[config.mk]
export PLATFORM = ihp-sg13g2
export DESIGN_NAME = eth_payload_writer
export DESIGN_NICKNAME = d
export VERILOG_FILES = /design/src/rtl/eth_payload_writer.sv
export SDC_FILE = /design/constraint.sdc
export NUM_CORES = 1
export LEC_CHECK = 0
export BUFFER_PORTS_ARGS = -buffer_cell sg13g2_buf_2
export CAP_MARGIN = 20
export CORE_AREA = 35 35 140 143
export DETAILED_ROUTE_END_ITERATION = 16
export DIE_AREA = 0 0 175 178
export GPL_ROUTABILITY_DRIVEN = 0
export PLACE_DENSITY_LB_ADDON = 0.15
export SYNTH_ARGS = -nofsm -noshare
export SYNTH_HDL_FRONTEND = slang
export SYNTH_SLANG_ARGS = --single-unit
[constraint.sdc]
create_clock -name clk -period 1.4 [get_ports clk]
set_clock_uncertainty 0.2 [all_clocks]
set_input_delay 0.07 -clock clk [delete_from_list [all_inputs] [get_ports clk]]
set_output_delay 0.07 -clock clk [all_outputs]
set_load 0.005 [all_outputs]
[src/rtl/eth_payload_writer.sv]
// eth_payload_writer: streams payload bytes into the Ethernet TX frame buffer
// (addr/data -> strobe -> release per byte), then requests a transmit and
// follows tx_busy until the frame has gone out.
// Optional build macro ETH_PAYLOAD_WRITER_SEQ_EN: appends a 16-bit frame
// sequence number after the payload (seq[7:0] at BASE_ADDR+LEN+1,
// seq[15:8] at BASE_ADDR+LEN).
module eth_payload_writer #(
    parameter int unsigned BASE_ADDR    = 'h38,
    parameter int unsigned LEN          = 4,
    parameter int unsigned ADDR_W       = 8,
    parameter int unsigned BUSY_TIMEOUT = 1023
) (
    input  logic              clk,
    input  logic              rst_n,
    input  logic              clk_en,
    input  logic [7:0]        in_data,
    input  logic              in_valid,
    output logic              in_ready,
    output logic [ADDR_W-1:0] eth_w_addr,
    output logic [7:0]        eth_w_data,
    output logic              eth_w_en,
    output logic              start,
    input  logic              tx_busy,
    output logic              frame_done,
    output logic              err
);

    localparam int TO_W = $clog2(BUSY_TIMEOUT + 1);
    // err must appear BUSY_TIMEOUT enabled cycles after the start cycle; the
    // START cycle and the err cycle itself account for two of them.
    localparam int unsigned TO_LAST_I = (BUSY_TIMEOUT >= 2) ? BUSY_TIMEOUT - 2 : 0;
    localparam logic [TO_W-1:0] TO_LAST = TO_LAST_I[TO_W-1:0];
    // Highest payload address; the first byte of the frame lands here.
    localparam int unsigned TOP_I = BASE_ADDR + LEN - 1;
    localparam logic [ADDR_W-1:0] TOP = TOP_I[ADDR_W-1:0];
    localparam int unsigned LAST_I = LEN - 1;
    localparam logic [7:0] LAST = LAST_I[7:0];

    typedef enum logic [3:0] {
        S_IDLE,
        S_COLLECT,
        S_SEQ_PREP,
        S_LOAD,
        S_STROBE,
        S_RELEASE,
        S_START,
        S_WAIT_RISE,
        S_WAIT_FALL
    } state_t;

    state_t          state;
    logic [7:0]      k;
    logic [TO_W-1:0] to_cnt;
    logic            accept;

`ifdef ETH_PAYLOAD_WRITER_SEQ_EN
    logic [15:0] seq;
    logic [1:0]  extra;
`endif

    // Handshake: IDLE only accepts once the previous frame has left the TX
    // block; reset forces ready low immediately.
    assign in_ready = rst_n && (((state == S_IDLE) && !tx_busy) || (state == S_COLLECT));
    assign accept   = in_valid && in_ready;

    // Frame sequencer with registered buffer-port and pulse outputs.
    always_ff @(posedge clk or negedge rst_n) begin
        if (!rst_n) begin
            state      <= S_IDLE;
            k          <= '0;
            to_cnt     <= '0;
            eth_w_addr <= '0;
            eth_w_data <= '0;
            eth_w_en   <= 1'b0;
            start      <= 1'b0;
            frame_done <= 1'b0;
            err        <= 1'b0;
`ifdef ETH_PAYLOAD_WRITER_SEQ_EN
            seq        <= '0;
            extra      <= '0;
`endif
        end else if (clk_en) begin
            start      <= 1'b0;
            frame_done <= 1'b0;
            err        <= 1'b0;
            case (state)
                S_IDLE, S_COLLECT: begin
                    if (accept) begin
                        eth_w_addr <= TOP - ADDR_W'(k);
                        eth_w_data <= in_data;
                        state      <= S_LOAD;
                    end
                end
`ifdef ETH_PAYLOAD_WRITER_SEQ_EN
                S_SEQ_PREP: begin
                    if (extra == 2'd1) begin
                        eth_w_addr <= TOP + ADDR_W'(2);
                        eth_w_data <= seq[7:0];
                    end else begin
                        eth_w_addr <= TOP + ADDR_W'(1);
                        eth_w_data <= seq[15:8];
                    end
                    state <= S_LOAD;
                end
`endif
                S_LOAD: begin
                    eth_w_en <= 1'b1;
                    state    <= S_STROBE;
                end
                S_STROBE: begin
                    eth_w_en <= 1'b0;
                    state    <= S_RELEASE;
                end
                S_RELEASE: begin
                    if (k != LAST) begin
                        k     <= k + 8'd1;
                        state <= S_COLLECT;
                    end
`ifdef ETH_PAYLOAD_WRITER_SEQ_EN
                    else if (extra != 2'd2) begin
                        extra <= extra + 2'd1;
                        state <= S_SEQ_PREP;
                    end
`endif
                    else begin
                        k     <= '0;
                        start <= 1'b1;
                        state <= S_START;
`ifdef ETH_PAYLOAD_WRITER_SEQ_EN
                        extra <= '0;
`endif
                    end
                end
                S_START: begin
                    to_cnt <= '0;
                    state  <= S_WAIT_RISE;
                end
                S_WAIT_RISE: begin
                    if (tx_busy) begin
                        state <= S_WAIT_FALL;
                    end else if (to_cnt == TO_LAST) begin
                        err   <= 1'b1;
                        state <= S_IDLE;
                    end else begin
                        to_cnt <= to_cnt + TO_W'(1);
                    end
                end
                S_WAIT_FALL: begin
                    if (!tx_busy) begin
                        frame_done <= 1'b1;
                        state      <= S_IDLE;
`ifdef ETH_PAYLOAD_WRITER_SEQ_EN
                        seq        <= seq + 16'd1;
`endif
                    end
                end
                default: state <= S_IDLE;
            endcase
        end
    end

endmodule
==> results by stage <==
Timing:
- The final max-slew violation count is 0.
- In the post-route analysis, the smallest setup slack over all paths is -0.0125 ns.
- The final setup violation count is 1.
- The maximum operating frequency is 708 MHz.
- The max-fanout violation count is 0.
- For the pin with the worst max-slew slack, the measured transition is 0.232 ns.
- Setup repair after global routing could not meet its margin everywhere.
- The final clock period utilization by the worst path is 1.01.
- After layout, the minimum clock period comes to 1.41 ns.
- The final hold violation count is 0.
- The worst pin sits at a relative slew slack of 0.908.
- Final hold analysis gives a worst-case slack of 0.00395 ns.

CTS:
- CTS built an H-tree with a depth of 3.
- After clock tree synthesis, the clock-pin slew on the worst setup and hold paths is 0.05 ns.
- Clock latency on the worst-skew pair, taken at its later pin, is 0.23 ns.
- The number of buffers on the longest clock path is 2.
- Clock tree synthesis selected as its root buffer the cell sg13g2_buf_4.
- Counting every sink on the clock net gives 42.
- The number of clock buffers inserted by TritonCTS is 9.
- The CTS tree is built.

Finish:
- The final net count is 318.
- The number of antenna diodes is 0.
- The fraction of final layout cells sized beyond drive strength 1 is 0.210.
- The utilization after layout is 0.448.
- In the layout the commonest cells are sg13g2_buf_1, sg13g2_dfrbpq_1, sg13g2_buf_2.
- The growth of design area from synthesis to finish is 26.6%.
- The most common cell after layout, fill and taps aside is sg13g2_buf_1.
- The summed area of non-filler cells in the final layout is 4780 sq um.
- Fill cells in the final layout number 651.

Detailed routing:
- After detailed routing, the average wire length per cell comes to 23.6 microns.
- Summed over all layers, the routed wires come to 7.29 mm.
- The vias per cell is 5.59.
- Across all layers, the routed design uses 1,727 vias.
- The DRC violation total after the first TritonRoute iteration is 62.
- The pre-antenna-repair detailed-routing pass consisted of 4 iterations.
- The count of nets left with antenna violations once routing finished came out at 0.
- After detailed routing, the number of remaining DRC violations is 0.

Global routing:
- The number of antenna violations at the first check in global routing is 0.
- The via count of the first global-routing pass came to 1,827.
- The wire length of the first global-routing pass is 11.6 mm.
- In the global route stage, overall resource usage came out at 0.0329.
- The maximum number of pins on one net before global-route repair is 9.
- The total global routing overflow is 0.

Worst setup path:
- The critical path goes through nand4_1, nor4_2, and2_1, o21ai_1, buf_1, buf_1, a21o_1.
- The worst setup path is launched from a register.
- The number of buffers and inverters on the critical path is 2.
- The slowest stage of the critical path is the sg13g2_nor4_2 cell.
- The worst setup path is captured at a register.
- STA puts the critical path data required time at 1.32 ns.
- In this run the number of cells on the critical path is 7.
- The number of cells on the worst reg-to-reg path is 7.
- Of all nets on the critical path, the largest fanout is 3.
- The most numerous cell type found on the critical path is sg13g2_buf_1.
- On the worst path, the slowest cell contributes a delay of 0.22 ns.
- The arrival time at the worst endpoint is 1.33 ns.
- In this run the critical register-to-register path is captured at state[3].
- For flop-to-flop paths, the worst setup slack is -0.01 ns.
- The family of cells with the greatest summed delay on the critical path is simple AND/OR/NAND/NOR gates.
- The type of the setup path with the least slack is register to register.
- The startpoint of the most critical register-to-register path is to_cnt[5].

Floorplan:
- For this floorplan the total number of well-tap instances is 0.
- Measured along the x axis, the die boundary spans 175 microns.
- After floorplanning, the core was sized to cover 10,700 sq um.
- The initial cell density of the core is 0.353.
- The I/O pin count is 34.
- The die is 178 microns tall.
- The floorplan step defined a die boundary enclosing 31,200 sq um.
- The number of rows in the core area is 27.

Power and ir drop:
- The leakage power summed over all cells is 393 nW.
- The areal power density over the cells is 731 nW/um^2.
- Across the VDD grid, the largest voltage drop is 6.61 mV.

Synthesis:
- The post-synth design cell area is 3770 sq um.
- The synthesis-stage register bit count is 42.
- When the netlist entered floorplanning its net count stood at 218.
- The mean instance size in the synthesized netlist is 18.4 sq um.
- The number of cells produced by synthesis is 205.
- The proportion of synthesized chip area in sequential cells is 0.545.
- For this run, the number of Yosys warnings is 1.
- The post-synthesis cell type count is 31.

Place:
- OpenSTA, run right after detailed placement, puts the worst setup slack at -0.0429 ns.
- The area after detailed placement is 4340 sq um.
- The placed wire-length estimate after detailed placement is 5.57 mm.
- Port buffering added 33 buffers.

Hold path:
- The capture endpoint of the worst hold path is eth_w_addr[6].
- The cell depth of the worst hold path is 6.
- In this run the worst hold path is classified as input port to register.
- The beginning of the worst hold path is in_valid.

Run status:
- The checks that failed: negative setup slack.
- The flow ran to the end, but the final reports show violations.

Job:
- The max capacitance violation total is 0.
Yosys cell counts:
cell type,n,area share
sg13g2_dfrbpq_1,42,0.55
sg13g2_mux2_2,7,0.037
sg13g2_xnor2_1,12,0.046
sg13g2_xor2_1,2,0.0077
sg13g2_a22oi_1,2,0.0057
sg13g2_and3_1,1,0.0034
sg13g2_nor2b_2,1,0.0034
sg13g2_and4_1,1,0.0038
sg13g2_a21oi_1,6,0.014
sg13g2_nor2b_1,3,0.0072
sg13g2_or4_1,2,0.0077
sg13g2_o21ai_1,26,0.063
sg13g2_nor3_1,5,0.012
sg13g2_nand2_1,17,0.033
sg13g2_a21o_1,3,0.010
sg13g2_mux2_1,9,0.043
sg13g2_buf_2,2,0.0048
sg13g2_nor3_2,1,0.0043
sg13g2_nor2_2,2,0.0058
sg13g2_nor2_1,18,0.035
sg13g2_buf_8,2,0.013
sg13g2_nand2b_1,3,0.0072
sg13g2_or3_1,1,0.0034
sg13g2_nand2b_2,1,0.0038
sg13g2_nand4_1,6,0.017
sg13g2_inv_1,11,0.016
sg13g2_nor4_2,1,0.0058
sg13g2_and2_1,4,0.0096
sg13g2_nand3_1,9,0.022
sg13g2_buf_1,2,0.0038
sg13g2_or2_1,3,0.0072
logic make-up after synthesis:
kind of cell,after synthesis,synth area share
buffers and inverters,17,0.0370
flip-flops,42,0.545
AND/OR/NAND/NOR,79,0.191
XOR/XNOR,14,0.0538
multiplexers,16,0.0803
AO/OA/AOI/OAI,37,0.0928
per-layer routing:
| metal | up-vias | part of all wire | routed length, microns | track usage |
|---|---|---|---|---|
| Metal1 | 946 | - | - | - |
| Metal2 | 771 | 0.53 | 3890 | 0.0798 |
| Metal3 | 10 | 0.46 | 3370 | 0.0543 |
| Metal4 | 0 | 0.0049 | 36 | 0 |
| Metal5 | - | 0 | 0 | 0 |
through the flow:
step	setup TNS [ns]	total power, mW	std cells
after floorplan	0	2.61	205
after global placement	-0.0245	2.96	275
after detailed placement	-0.114	2.96	275
after CTS	0	3.53	306
after global routing	-1.06	3.69	309
final	-0.0125	3.49	309
flip-flops by register name, summed over array words and instances (netlist names):
signal / count
eth_w_en: 1
eth_w_addr: 8
state: 4
err: 1
frame_done: 1
start: 1
eth_w_data: 8
to_cnt: 10
k: 8
area by class of cell:
type                            count  area [sq um]  area share
Clock inverter                      6          32.7     0.00683
Multi-Input combinational cell    146          1590       0.333
Sequential cell                    42          2060       0.431
Timing Repair Buffer               95           904       0.189
Inverter                           11          59.9      0.0125
Clock buffer                        9           131      0.0273
worst max-delay path by stage:
stage               from  endpoint  slack [ns]
2_1_floorplan   state[2]  state[0]       0.007
3_3_place_gp    state[1]  state[0]       -0.02
3_5_place_dp    state[1]  state[0]       -0.04
4_1_cts        to_cnt[7]  state[1]       0.004
5_1_grt        to_cnt[5]  state[3]       -0.09
6_report       to_cnt[5]  state[3]       -0.01
what timing repair did:
action                                  in CTS  in global routing
pin swaps                                    4                 11
setup buffers                                5                  3
hold endpoints to repair                    15                  0
endpoints found under the setup margin       6                 27
hold buffers                                11                  0
resized for setup                            1                  7
worst register-to-register path, stage by stage, from the launching register on:
cell,delay [ns]
sg13g2_dfrbpq_1,0.19
sg13g2_nand4_1,0.17
sg13g2_nor4_2,0.22
sg13g2_and2_1,0.15
sg13g2_o21ai_1,0.09
sg13g2_buf_1,0.10
sg13g2_buf_1,0.08
sg13g2_a21o_1,0.11
where the power goes:
part	internal (mW)	total (mW)	switching [mW]
Combinational	0.459	0.819	0.361
Clock	0.249	0.525	0.276
Sequential	2.03	2.15	0.122
No activity file was read; power rests on OpenSTA's default activity.
